[src/rtl/sad_pkg.sv]
// Shared constants and types for the SAD minimum search block.
// Contents: array geometry (NDATA_IN, NCOL, NCAND), datapath widths,
// the search FSM state type and the SAD value type.
package sad_pkg;

  localparam int unsigned NDATA_IN = 100;
  localparam int unsigned NCOL     = 16;
  localparam int unsigned NCAND    = 32;
  localparam int unsigned COL_W    = $clog2(128) + 1;
  localparam int unsigned SAD_W    = COL_W + $clog2(NCOL);
  localparam int unsigned IDX_W    = $clog2(NCAND);
  localparam int unsigned CNT_W    = $clog2(NCOL);
  localparam int unsigned PRUNE_W  = IDX_W + 1;

  typedef enum logic [1:0] {
    StIdle,
    StAcc,
    StCmp,
    StDone
  } sad_state_t;

  typedef logic [SAD_W-1:0] sad_t;

endpackage

[src/rtl/sad_min_search_if.sv]
// Handshake bundle between the column adder / decision logic and the SAD
// minimum search block.
//   master: drives start, in_valid, col_sum, out_ready
//   slave : drives in_ready, out_valid, best_sad, best_idx, busy
// Optional macro SAD_EARLY_EXIT_EN adds prune_cnt (slave output).
interface sad_min_search_if;
  import sad_pkg::*;

  logic             start;
  logic             in_valid;
  logic             in_ready;
  logic [COL_W-1:0] col_sum;
  logic             out_valid;
  logic             out_ready;
  sad_t             best_sad;
  logic [IDX_W-1:0] best_idx;
  logic             busy;
`ifdef SAD_EARLY_EXIT_EN
  logic [PRUNE_W-1:0] prune_cnt;

  modport master (
    output start, in_valid, col_sum, out_ready,
    input  in_ready, out_valid, best_sad, best_idx, busy, prune_cnt
  );

  modport slave (
    input  start, in_valid, col_sum, out_ready,
    output in_ready, out_valid, best_sad, best_idx, busy, prune_cnt
  );
`else
  modport master (
    output start, in_valid, col_sum, out_ready,
    input  in_ready, out_valid, best_sad, best_idx, busy
  );

  modport slave (
    input  start, in_valid, col_sum, out_ready,
    output in_ready, out_valid, best_sad, best_idx, busy
  );
`endif

endinterface

[src/rtl/sad_col_acc.sv]
// Per-candidate column accumulator.
// Ports:
//   clk, rst   clock, async active-high reset
//   clear      zero accumulator and column counter (search start / compare)
//   xfer       a column sum is being accepted this cycle
//   add_en     add the accepted column (low = column consumed but ignored)
//   col_sum    column sum, zero-extended into the accumulator
//   acc        running SAD of the current candidate
//   last_col   the column counter points at the final column of the block
module sad_col_acc
  import sad_pkg::*;
(
  input  logic             clk,
  input  logic             rst,
  input  logic             clear,
  input  logic             xfer,
  input  logic             add_en,
  input  logic [COL_W-1:0] col_sum,
  output sad_t             acc,
  output logic             last_col
);

  sad_t             acc_q, acc_d;
  logic [CNT_W-1:0] cnt_q, cnt_d;

  assign last_col = (cnt_q == CNT_W'(NCOL - 1));
  assign acc      = acc_q;

  always_comb begin
    acc_d = acc_q;
    cnt_d = cnt_q;
    if (clear) begin
      acc_d = '0;
      cnt_d = '0;
    end else if (xfer) begin
      if (add_en) begin
        acc_d = acc_q + sad_t'(col_sum);
      end
      cnt_d = last_col ? '0 : cnt_q + 1'b1;
    end
  end

  always_ff @(posedge clk or posedge rst) begin
    if (rst) begin
      acc_q <= '0;
      cnt_q <= '0;
    end else begin
      acc_q <= acc_d;
      cnt_q <= cnt_d;
    end
  end

endmodule

[src/rtl/sad_min_search.sv]
// SAD minimum search: accumulates NCOL column sums per candidate over NCAND
// candidates and reports the smallest SAD and the index that produced it.
// Ports:
//   clk, rst   clock, async active-high reset
//   bus        sad_min_search_if.slave (start, column input handshake,
//              result handshake, best_sad, best_idx, busy)
// Optional macro SAD_EARLY_EXIT_EN: stop adding columns once a candidate
// can no longer win, and count such candidates on bus.prune_cnt.
module sad_min_search
  import sad_pkg::*;
(
  input  logic             clk,
  input  logic             rst,
  sad_min_search_if.slave  bus
);

  sad_state_t       state_q, state_d;
  sad_t             best_sad_q, best_sad_d;
  logic [IDX_W-1:0] best_idx_q, best_idx_d;
  logic [IDX_W-1:0] cand_q, cand_d;

  logic xfer;
  logic acc_clear;
  logic add_en;
  logic last_col;
  sad_t acc;

`ifdef SAD_EARLY_EXIT_EN
  logic [PRUNE_W-1:0] prune_q, prune_d;
  logic               pruned;

  // Candidate 0 always seeds best_sad; later ones lose once acc reaches it.
  assign pruned    = (cand_q != '0) && (acc >= best_sad_q);
  assign add_en    = !pruned;
  assign bus.prune_cnt = prune_q;
`else
  assign add_en = 1'b1;
`endif

  sad_col_acc u_col_acc (
    .clk      (clk),
    .rst      (rst),
    .clear    (acc_clear),
    .xfer     (xfer),
    .add_en   (add_en),
    .col_sum  (bus.col_sum),
    .acc      (acc),
    .last_col (last_col)
  );

  always_comb begin
    state_d    = state_q;
    best_sad_d = best_sad_q;
    best_idx_d = best_idx_q;
    cand_d     = cand_q;
    xfer       = 1'b0;
    acc_clear  = 1'b0;
`ifdef SAD_EARLY_EXIT_EN
    prune_d    = prune_q;
`endif
    unique case (state_q)
      StIdle: begin
        if (bus.start) begin
          state_d    = StAcc;
          best_sad_d = '1;
          best_idx_d = '0;
          cand_d     = '0;
          acc_clear  = 1'b1;
`ifdef SAD_EARLY_EXIT_EN
          prune_d    = '0;
`endif
        end
      end
      StAcc: begin
        xfer = bus.in_valid;
        if (xfer && last_col) begin
          state_d = StCmp;
        end
      end
      StCmp: begin
        // Strict compare: on a tie the earlier candidate is kept.
        if (acc < best_sad_q) begin
          best_sad_d = acc;
          best_idx_d = cand_q;
        end
`ifdef SAD_EARLY_EXIT_EN
        if (pruned) begin
          prune_d = prune_q + 1'b1;
        end
`endif
        acc_clear = 1'b1;
        if (cand_q == IDX_W'(NCAND - 1)) begin
          state_d = StDone;
        end else begin
          cand_d  = cand_q + 1'b1;
          state_d = StAcc;
        end
      end
      StDone: begin
        if (bus.out_ready) begin
          state_d = StIdle;
        end
      end
      default: state_d = StIdle;
    endcase
  end

  always_ff @(posedge clk or posedge rst) begin
    if (rst) begin
      state_q    <= StIdle;
      best_sad_q <= '1;
      best_idx_q <= '0;
      cand_q     <= '0;
`ifdef SAD_EARLY_EXIT_EN
      prune_q    <= '0;
`endif
    end else begin
      state_q    <= state_d;
      best_sad_q <= best_sad_d;
      best_idx_q <= best_idx_d;
      cand_q     <= cand_d;
`ifdef SAD_EARLY_EXIT_EN
      prune_q    <= prune_d;
`endif
    end
  end

  assign bus.in_ready  = (state_q == StAcc);
  assign bus.out_valid = (state_q == StDone);
  assign bus.busy      = (state_q != StIdle);
  assign bus.best_sad  = best_sad_q;
  assign bus.best_idx  = best_idx_q;

endmodule

[src/flat_wrapper.sv]
// flat-port wrapper written by rule: the top's interface ports become plain ports
module sad_min_search_flat import sad_pkg::*;
  (clk, rst, bus_start, bus_in_valid, bus_col_sum, bus_out_ready, bus_in_ready, bus_out_valid, bus_best_sad, bus_best_idx, bus_busy);
  sad_min_search_if bus_i ();
  input  logic clk;
  input  logic rst;
  input wire logic [$bits(bus_i.start)-1:0] bus_start;
  input wire logic [$bits(bus_i.in_valid)-1:0] bus_in_valid;
  input wire logic [$bits(bus_i.col_sum)-1:0] bus_col_sum;
  input wire logic [$bits(bus_i.out_ready)-1:0] bus_out_ready;
  output wire logic [$bits(bus_i.in_ready)-1:0] bus_in_ready;
  output wire logic [$bits(bus_i.out_valid)-1:0] bus_out_valid;
  output wire logic [$bits(bus_i.best_sad)-1:0] bus_best_sad;
  output wire logic [$bits(bus_i.best_idx)-1:0] bus_best_idx;
  output wire logic [$bits(bus_i.busy)-1:0] bus_busy;
  assign bus_i.start = bus_start;
  assign bus_i.in_valid = bus_in_valid;
  assign bus_i.col_sum = bus_col_sum;
  assign bus_i.out_ready = bus_out_ready;
  assign bus_in_ready = bus_i.in_ready;
  assign bus_out_valid = bus_i.out_valid;
  assign bus_best_sad = bus_i.best_sad;
  assign bus_best_idx = bus_i.best_idx;
  assign bus_busy = bus_i.busy;
  sad_min_search u_core (.clk(clk), .rst(rst), .bus(bus_i));
endmodule
[config.mk]
export PLATFORM = ihp-sg13g2
export DESIGN_NAME = sad_min_search_flat
export DESIGN_NICKNAME = d
export VERILOG_FILES = /design/src/rtl/sad_pkg.sv /design/src/rtl/sad_min_search_if.sv /design/src/rtl/sad_col_acc.sv /design/src/rtl/sad_min_search.sv /design/src/flat_wrapper.sv
export SDC_FILE = /design/constraint.sdc
export NUM_CORES = 1
export LEC_CHECK = 0
export BUFFER_PORTS_ARGS = -buffer_cell sg13g2_buf_2
export CORE_ASPECT_RATIO = 1.4
export CORE_UTILIZATION = 63
export CTS_CLUSTER_SIZE = 5
export DETAILED_ROUTE_END_ITERATION = 10
export PLACE_DENSITY = 0.87
export SETUP_SLACK_MARGIN = 0.2
export SYNTH_ARGS = -nofsm -noshare
export SYNTH_HDL_FRONTEND = slang
export SYNTH_SLANG_ARGS = --single-unit
[constraint.sdc]
create_clock -name clk -period 2.57 [get_ports clk]
set_clock_uncertainty 0.1 [all_clocks]
set_input_delay 0.1285 -clock clk [delete_from_list [all_inputs] [get_ports clk]]
set_output_delay 0.1285 -clock clk [all_outputs]
set_load 0.02 [all_outputs]
==> results by group, run 1 <==
GRT
  – Vias in the first global route: approximately 2100
  – Initial antenna violation count: 0
  – GRT Total Usage: 8.412%
  – GR peak layer: Metal2
  – First-pass GRT wire length: 13410 um
  – GR Util Metal4: 0%
  – Grt Metal3 use: 11.29%
  – GR Overflow Total: 0
  – GR Util Metal2: 23.80%
  – Largest net degree at the start of global routing: 9

Die
  – Die area: 14440 um2
  – Die Width: 106.7 um
  – Die Y-Extent: 135.3 um
  – Number of core rows: 26
  – Io pins: 33
  – Core box area: 6982 um2
  – Initial core utilization: 64.89%
  – Tap Count: 0

Critical path
  – Worst reg-to-reg setup slack: 0.62 ns
  – Crit. End Element: flip-flop
  – R2R depth: 9
  – Crit-path cells: or2_1 > o21ai_1 > a221oi_1 > nor4_2 > o21ai_1 > a221oi_1 > buf_4 > buf_2 > mux2_1
  – CP top delay family: compound AO/OA/AOI/OAI gates
  – CP Data Arrival Time: 1.95 ns
  – Worst Path Required: about 2.6 ns
  – Crit path launch type: flip-flop
  – Worst r2r src: u_core.u_col_acc.acc[0]$_DFFE_PP0P_
  – Slowest cell on the critical path: a221oi_1
  – CP max stage delay: 0.41 ns
  – RR Endpoint: u_core.bus.best_idx[4]$_DFFE_PP0P_
  – WP buf/inv: 2
  – Crit path kind: flip-flop to flip-flop
  – Worst Path Max Fanout: 8

Power and ir drop
  – VDD IR-drop max: 6661 uV
  – Pwr Total: 2.520 mW
  – Leakage: 154.5 nW
  – PD cells: around 500 nW/um2

Clocking
  – CTS tree: built
  – Hold buffer count at cts: 1
  – # H-tree levels: 3
  – CTS-repair resized insts: 0
  – Post-CTS setup buffers: 0
  – Num CTS Buffers: 9
  – Maximum root-to-sink buffer count: 2
  – Clk root buf: buf_4
  – CTS sink count: 40
  – Reg clk slew, reported paths: 0.04 ns
  – Worst-Skew Late Latency: 0.23 ns

Logic synthesis
  – Synth Warn #: 1
  – Unique cell type count in the Yosys netlist: 29
  – Cell area after synthesis: around 4500 um2
  – Post-synthesis cell count: just under 300
  – Post-Syn Nets: 310
  – Sequential-to-total area share from yosys stat: 43.25%
  – Flip-flop and latch count after synthesis: 40
  – Top cell type's share of synthesized area: 43.25%
  – Dominant cells by area after synthesis: dfrbpq_1 43%, mux2_1 8.0%, o21ai_1 7.0%, nand2_1 4.6%, a21oi_1 4.4%
  – Post-synth top area cell: dfrbpq_1
  – Syn Area/Cell: 15.25 um2

Finish
  – Finished Layout Cells: 345
  – Post-route cell area: 4935 um2
  – Area grow syn2layout: 8.931%
  – Nets@finish: 360
  – Ant. Diodes: 0
  – Fillers: around 340
  – Fraction of layout cells with a size suffix above 1: a little over an eighth
  – Fin util: around 70%

Timing
  – Worst Tran Pin Value: 0.4843 ns
  – Part of the cycle the worst path needs: approximately three quarters
  – RSZ-0062 raised after global routing: false
  – Worst setup margin: 0.6216 ns
  – Final setup vio count: 0
  – Final Hold Fails: 0
  – Final Critical Period: 1.948 ns
  – Worst hold margin: 0.01571 ns
  – Setup_tns: 0 ns
  – Max Slew Vio Count: 0
  – Slew headroom: 80.69%
  – F_max: just over 500 MHz
  – Pins over their fanout limit: 0

Detailed routing
  – Vias per cell: 6.470
  – DRT Wirelength: 8147 um
  – DRC viols: 0
  – Routed len/inst: 23.61 um
  – Routed Antenna Nets: 0
  – Drt pass-1 iters: 4
  – Via Count: 2232
  – Starting DRT DRC Count: 183

Worst hold path
  – Hold depth: 3
  – Min-delay src: bus_in_valid
  – Hold EP: u_core.state_q[1]$_DFFE_PP0P_
  – Worst hold path class: primary input to flip-flop

Placement
  – DPL Wire Length: between 6000 and 7000 um
  – Placed Cells: 335
  – Port Buffers: 32
  – Post-place instance area: around 4800 um2
  – Worst slack at placement: 0.6241 ns
  – Final GP Congestion: 0.4664

Outcome
  – Outcome: complete, no violations

Run
  – Max-Cap Viols: 0
[cell usage after synthesis]
library cell  number
a21o_1            10
a21oi_1           22
a21oi_2            1
a221oi_1           5
a22oi_1            4
and2_1            10
and3_1             7
buf_1              7
buf_16             1
buf_4              2
buf_8              2
dfrbpq_1          40
inv_1             32
mux2_1            20
nand2_1           29
nand2b_1           4
nand3_1           10
nand3b_1           2
nand4_1            2
nor2_1            23
nor2b_1            2
nor3_1             5
nor4_2             1
o21ai_1           35
or2_1              6
or3_1              1
or4_1              2
xnor2_1            8
xor2_1             4
[state kept, by name, summed over array words and instances, names as in the netlist]
signal / cells
u_core.cand_q: 5
u_core.u_col_acc.cnt_q: 4
u_core.bus.best_sad: 12
u_core.u_col_acc.acc: 12
u_core.state_q: 2
u_core.bus.best_idx: 5
[layout make-up]
cell class | instances | area [um2] | area share (%)
multi-input cells | 213 | 2224 | 45.07
flip-flops and latches | 40 | 1960 | 39.71
repair buffers | 51 | 446.3 | 9.044
inverters | 32 | 174.2 | 3.529
clock buffers | 9 | 130.6 | 2.647
[worst max path at each step]
| stage | startpoint | end | slack [ns] | depth (start not counted) |
|---|---|---|---|---|
| finish | u_core.u_col_acc.acc[0]$_DFFE_PP0P_ | u_core.bus.best_idx[4]$_DFFE_PP0P_ | 0.62 | 9 |
| global route | u_core.u_col_acc.acc[0]$_DFFE_PP0P_ | u_core.bus.best_idx[4]$_DFFE_PP0P_ | 0.48 | 9 |
| CTS | u_core.u_col_acc.acc[0]$_DFFE_PP0P_ | u_core.bus.best_idx[4]$_DFFE_PP0P_ | 0.61 | 9 |
| detailed placement | u_core.u_col_acc.acc[0]$_DFFE_PP0P_ | u_core.bus.best_idx[4]$_DFFE_PP0P_ | 0.62 | 9 |
| global placement | u_core.u_col_acc.acc[0]$_DFFE_PP0P_ | u_core.bus.best_idx[1]$_DFFE_PP0P_ | 0.76 | 9 |
| floorplan | u_core.u_col_acc.acc[0]$_DFFE_PP0P_ | u_core.bus.best_idx[3]$_DFFE_PP0P_ | 1.17 | 9 |
[per-layer routing]
layer / routed length, um / vias to the layer above
Metal1: - / 1133
Metal2: 4623 / 1033
Metal3: 3272 / 66
Metal4: 251 / 0
Metal5: 0 / -
[placed cells by master (no fill, tap or decap), drive strengths merged, types with 2 or more instances in the layout]
cell type and count:
nand3b 2, or4 2, xor2 4, and3 7
a221oi 5, a21oi 23, a22oi 4, xnor2 8
nand2 29, mux2 20, nor2 23, inv 32
nor3 5, a21o 10, nand3 10, nand4 2
nor2b 2, dfrbpq 40, nand2b 4, and2 10
buf 59, o21ai 35, or2 6
[report_power, final]
group / internal, mW / switching [mW]
Sequential: 1.21 / 0.169
Clock: 0.128 / 0.134
Combinational: 0.377 / 0.504
Total: 1.71 / 0.807
[worst min-delay path, cell delays in order]
cell	delay (ns)
buf_2	0.06
nand4_1	0.06
o21ai_1	0.06
[cells by family (layout without fill, tap and decap cells)]
logic type / Yosys count / after routing / share of synthesized area, %
AND/OR/NAND/NOR: 104 / 104 / 20.14
AO/OA/AOI/OAI: 77 / 77 / 17.10
buffers and inverters: 44 / 92 / 7.649
flip-flops: 40 / 40 / 43.25
multiplexers: 20 / 20 / 8.010
XOR/XNOR: 12 / 12 / 3.845
(Power assumes the default switching activity.)
==> run 2, diff against run 1 <==
CORE_UTILIZATION = 59   (was 63)
PLACE_DENSITY = 0.82   (was 0.87)
clock period = 1.9 ns   (was 2.57 ns; I/O delays follow)
==> run 2 against run 1 <==
Worst hold slack better by 0.0047 ns; critical path type is now primary input to flip-flop; non-clock buffer count up 5; final cell count up 1.4%; register-to-register slack worse by 0.31 ns; flip-flop and latch count unchanged; sequential power up 36%; power up 34%; global-route usage down 0.91 points; combinational power up 33%; core utilization down 4.1 points; largest cell class unchanged.
==> results by group, run 2 (same netlist as run 1, synthesis figures left out) <==
Die
  – Core box area: about 7500 um2
  – Io pins: 33
  – Die Y-Extent: 138.7 um
  – Die area: 15130 um2
  – Die Width: 109.1 um
  – Initial core utilization: between 60% and 70%
  – Tap Count: 0
  – Number of core rows: 27

Finish
  – Post-route cell area: around 5000 um2
  – Nets@finish: 365
  – Area grow syn2layout: 10.13%
  – Fillers: 404
  – Fraction of layout cells with a size suffix above 1: 12.86%
  – Most frequent cells in the layout: 40 x dfrbpq_1, 35 x o21ai_1, 33 x buf_2, 32 x inv_1, 29 x nand2_1
  – Ant. Diodes: 0
  – Commonest non-fill, non-tap cell in the layout: dfrbpq_1

Detailed routing
  – Metal3 routed WL: 3071 um
  – Metal4 WL: 295 um
  – WL Metal2: 4386 um
  – Starting DRT DRC Count: around 190
  – DRT Wirelength: 7753 um
  – Vias per cell: approximately 6.1
  – Drt pass-1 iters: 4
  – Routed Antenna Nets: 0
  – Routed len/inst: 22.15 um
  – Via Count: between 2000 and 2500
  – DRC viols: 0

Clocking
  – CTS sink count: 40
  – Reg clk slew, reported paths: 0.04 ns
  – Maximum root-to-sink buffer count: 2
  – Num CTS Buffers: 9
  – # H-tree levels: 3
  – CTS tree: built
  – Worst-Skew Late Latency: about 0.23 ns
  – Clk root buf: buf_4

Outcome
  – Outcome: complete, no violations

GRT
  – GRT Total Usage: around 7.5%
  – Largest net degree at the start of global routing: 9
  – GR Overflow Total: 0
  – First-pass GRT wire length: roughly 13000 um
  – Vias in the first global route: 2051
  – Initial antenna violation count: 0

Critical path
  – Worst Path Max Fanout: 6
  – Crit path launch type: primary input
  – Crit path kind: primary input to flip-flop
  – Crit. End Element: flip-flop
  – CP Data Arrival Time: 1.61 ns
  – Worst Path Required: around 1.9 ns

Worst hold path
  – Worst hold path class: primary input to async pin

Placement
  – Post-place instance area: 4803 um2
  – Final GP Congestion: 0.4756
  – DPL Wire Length: 6141 um
  – Port Buffers: 32

Power and ir drop
  – Leakage: 178.1 nW
  – VDD IR-drop max: about 16000 uV
  – Pwr Total: 3.383 mW
  – PD cells: 678.1 nW/um2

Timing
  – Final Hold Fails: 0
  – Final setup vio count: 0
  – Final Critical Period: 1.613 ns
  – RSZ-0062 raised after global routing: false
  – Slew headroom: 87.98%
  – Worst Tran Pin Value: 0.3015 ns
  – Pins over their fanout limit: 0
  – Setup_tns: 0 ns
  – F_max: 620.1 MHz
  – Worst hold margin: about 0.02 ns
  – Part of the cycle the worst path needs: 84.88%
  – Max Slew Vio Count: 0

Run
  – Max-Cap Viols: 0
[run 2: changes by cell type in the layout (fill, tap and decap cells not counted), sizes merged]
cell / before / now
dlygate4sd3: 1 / 3
buf: 59 / 62
[run 2: path summary, 6_finish.rpt]
path	start	slack, ns	endpoint	depth (start not counted)
worst max register to register	u_core.u_col_acc.acc[0]$_DFFE_PP0P_	0.31	u_core.bus.best_sad[1]$_DFFE_PP1P_	8
worst max-delay path	bus_col_sum[0]	0.29	u_core.u_col_acc.acc[10]$_DFFE_PP0P_	9
min in group clk	bus_col_sum[1]	0.08	u_core.u_col_acc.acc[1]$_DFFE_PP0P_	4
worst min-delay path	rst	0.02	u_core.state_q[0]$_DFFE_PP0P_	2
worst min register to register	u_core.u_col_acc.cnt_q[3]$_DFFE_PP0P_	0.23	u_core.state_q[1]$_DFFE_PP0P_	2
max in group asynchronous	rst	1.11	u_core.u_col_acc.acc[10]$_DFFE_PP0P_	4
[run 2: cell type report]
type / count / area (um2) / share of cell area (%)
Clock buffer: 9 / 130.6 / 2.618
Timing Repair Buffer: 56 / 500.8 / 10.04
Multi-Input combinational cell: 213 / 2224 / 44.58
Inverter: 32 / 174.2 / 3.491
Sequential cell: 40 / 1960 / 39.27
[run 2: layer usage]
layer | GRT usage [%] | vias up | share of wire [%]
Metal1 | - | 1153 | -
Metal2 | 21.63 | 934 | 57
Metal3 | 9.986 | 58 | 40
Metal4 | 0 | 0 | 3.8
Metal5 | 0 | - | 0
[run 2: metrics by stage]
| stage | cells | setup slack [ns] | utilization [%] |
|---|---|---|---|
| 6_report | 350 | 0.2872 | 66.57 |
| 5_1_grt | 350 | 0.2009 | 66.57 |
| 4_1_cts | 349 | 0.2088 | 66.26 |
| 3_5_place_dp | 338 | 0.2226 | 64.08 |
| 3_3_place_gp | 338 | 0.2857 | 64.08 |
| 2_1_floorplan | 297 | 0.4974 | - |
[run 2: critical path, cell delays in order]
cell and delay, ns:
dlygate4sd3_1 0.36, buf_2 0.09, a21o_1 0.13, a21oi_2 0.14, a221oi_1 0.17, o21ai_1 0.23, a21o_1 0.22, a21oi_1 0.09
o21ai_1 0.09
[run 2: repair_timing]
| action | 4_1_cts | 5_1_grt |
|---|---|---|
| hold buffers | 2 | 1 |
| setup endpoints to repair | 0 | 10 |
| resized for setup | 0 | 2 |
| hold endpoints to repair | 2 | 1 |
| setup buffers | 0 | 0 |
[run 2: report_power, final]
part | switching [mW] | total, mW | internal, mW
registers | 0.235 | 1.87 | 1.63
clock network | 0.173 | 0.346 | 0.173
logic | 0.654 | 1.17 | 0.515
==> run 3, diff against run 2 <==
clock period = 1.5 ns   (was 1.9 ns; I/O delays follow)
==> run 3 against run 2 <==
The run now ends with setup timing unresolved; combinational power grew 48%; final cell count up 10%; non-clock buffer count is 28 higher; power up 36%; sequential share of layout area down 2.8 points; flip-flop and latch count is the same.
==> results by group, run 3 (same netlist as run 1, synthesis figures left out) <==
Outcome
  – Outcome: complete, but fails checks
  – Failing checks: setup timing

GRT
  – GR Overflow Total: 0
  – Largest net degree at the start of global routing: 9
  – Vias in the first global route: 2286
  – First-pass GRT wire length: 13930 um
  – Initial antenna violation count: 0
  – GRT Total Usage: 8.175%

Power and ir drop
  – Leakage: between 150 and 200 nW
  – Internal: between 3 and 4 mW
  – Net Switching: 1.456 mW
  – VDD IR-drop max: 10580 uV
  – Clock share of power: 11.2%
  – Sequential fraction of design power: about 51%
  – Pwr Total: 4.618 mW
  – Combinational share of power: 37.4%
  – Switching Share: between 30% and 40%
  – PD cells: 854.3 nW/um2

Detailed routing
  – Via Count: 2368
  – Starting DRT DRC Count: between 200 and 250
  – Routed Antenna Nets: 0
  – DRC viols: 0
  – Vias per cell: 6.151
  – Drt pass-1 iters: 4
  – Routed len/inst: 22.51 um
  – DRT Wirelength: 8665 um

Clocking
  – Worst-Skew Late Latency: 0.23 ns
  – Clk root buf: buf_4
  – Num CTS Buffers: 9
  – Maximum root-to-sink buffer count: 2
  – # H-tree levels: 3
  – Reg clk slew, reported paths: around 0.04 ns
  – CTS sink count: 40
  – CTS tree: built

Finish
  – Area of the multi-input gates: 2243 um2
  – Finished Layout Cells: about 390
  – Commonest non-fill, non-tap cell in the layout: buf_2
  – Fraction of layout cells with a size suffix above 1: 20.26%
  – Area grow syn2layout: 19.30%
  – Ant. Diodes: 0
  – Fillers: around 370
  – Nets@finish: around 390
  – Post-route cell area: 5405 um2
  – Area taken by flip-flops and latches: 1974 um2
  – Most frequent cells in the layout: 44 x buf_2, 36 x buf_1, 35 x o21ai_1, 32 x dfrbpq_1, 30 x inv_1

Timing
  – F_max: 650.1 MHz
  – Setup_tns: -0.1311 ns
  – Worst setup margin: -0.03832 ns
  – Slew headroom: 89.84%
  – Worst Tran Pin Value: 0.2548 ns
  – Final Hold Fails: 0
  – RSZ-0062 raised after global routing: true
  – Final Critical Period: 1.538 ns
  – Max Slew Vio Count: 0
  – Final setup vio count: 4
  – Pins over their fanout limit: 0
  – Part of the cycle the worst path needs: 102.6%

Critical path
  – Crit. End Element: flip-flop
  – CP Data Arrival Time: 1.55 ns
  – Crit path launch type: flip-flop
  – CP top delay family: compound AO/OA/AOI/OAI gates
  – Worst reg-to-reg setup slack: -0.04 ns
  – Worst Path Required: 1.51 ns
  – CP max stage delay: 0.20 ns
  – Crit-path cells: or2_1 > o21ai_1 > a221oi_1 > nor4_2 > o21ai_1 > a221oi_1 > buf_2 > buf_2 > buf_8 > mux2_1
  – Worst Path Max Fanout: 4
  – WP buf/inv: 3
  – Slowest cell on the critical path: dfrbpq_2
  – Crit path kind: flip-flop to flip-flop

Die
  – Initial core utilization: 60.45%
  – Core box area: 7495 um2
  – Die area: roughly 15000 um2
  – Number of core rows: 27
  – Io pins: 33
  – Die Y-Extent: 138.7 um
  – Die Width: approximately 110 um
  – Tap Count: 0

Placement
  – Post-place instance area: 4901 um2
  – Final GP Congestion: 0.4744
  – Placed Cells: between 300 and 400
  – Port Buffers: 32
  – DPL Wire Length: 6365 um

Run
  – Max-Cap Viols: 0

Worst hold path
  – Worst hold path class: primary input to flip-flop
==> run 3: stage by stage <==
step	utilization [%]	hold slack, ns	setup slack (ns)
2_1_floorplan	-	0.04390	0.1787
3_3_place_gp	65.38	0.1150	0.05848
3_5_place_dp	65.38	0.1183	0.003941
4_1_cts	69.84	0.02517	0.04146
5_1_grt	72.11	0.03715	-0.1480
6_report	72.11	0.03721	-0.03832
==> run 3: cell type report <==
type / count / area share, %
flip-flops and latches: 40 / 36.52
repair buffers: 84 / 15.34
multi-input cells: 213 / 41.49
clock buffers: 16 / 3.357
inverters: 32 / 3.290
==> run 3: per-layer routing <==
layer / part of all wire [%] / track usage (%) / routed length, um
Metal5: 0.24 / 0 / 21
Metal3: 39 / 11.00 / 3346
Metal2: 55 / 23.41 / 4758
Metal4: 6.2 / 0 / 538
==> run 3: timing repair <==
action | CTS | global route
pin swaps | 8 | 13
resized for setup | 8 | 27
setup buffers | 11 | 5
endpoints found under the setup margin | 24 | 34
hold buffers | 3 | 0
hold endpoints to repair | 3 | 0
==> run 3: path summary, 6_finish.rpt <==
| check | depth (start not counted) | startpoint | to |
|---|---|---|---|
| min in group asynchronous | 2 | rst | u_core.bus.best_sad[4]$_DFFE_PP1P_ |
| hold / removal | 4 | bus_col_sum[1] | u_core.u_col_acc.acc[1]$_DFFE_PP0P_ |
| setup / recovery | 10 | u_core.u_col_acc.acc[0]$_DFFE_PP0P_ | u_core.bus.best_sad[8]$_DFFE_PP1P_ |
| hold reg to reg | 1 | u_core.u_col_acc.acc[2]$_DFFE_PP0P_ | u_core.u_col_acc.acc[2]$_DFFE_PP0P_ |
| max in group asynchronous | 4 | rst | u_core.bus.best_idx[0]$_DFFE_PP0P_ |
| setup reg to reg | 10 | u_core.u_col_acc.acc[0]$_DFFE_PP0P_ | u_core.bus.best_sad[8]$_DFFE_PP1P_ |
==> run 3: power by group through the flow <==
stage               Combinational, mW  Clock [mW]  Sequential (mW)
floorplan                        1.13           0             2.30
global placement                 1.50           0             2.35
detailed placement               1.55           0             2.37
CTS                              1.63       0.526             2.36
global route                     1.93       0.569             2.42
finish                           1.73       0.516             2.37
==> run 3: worst register-to-register path: stages, from the launching register on <==
cell and delay [ns]:
dfrbpq_2 0.20, or2_1 0.10, o21ai_1 0.04, a221oi_1 0.10
nor4_2 0.14, o21ai_1 0.08, a221oi_1 0.17, buf_2 0.16
buf_2 0.10, buf_8 0.08, mux2_1 0.15
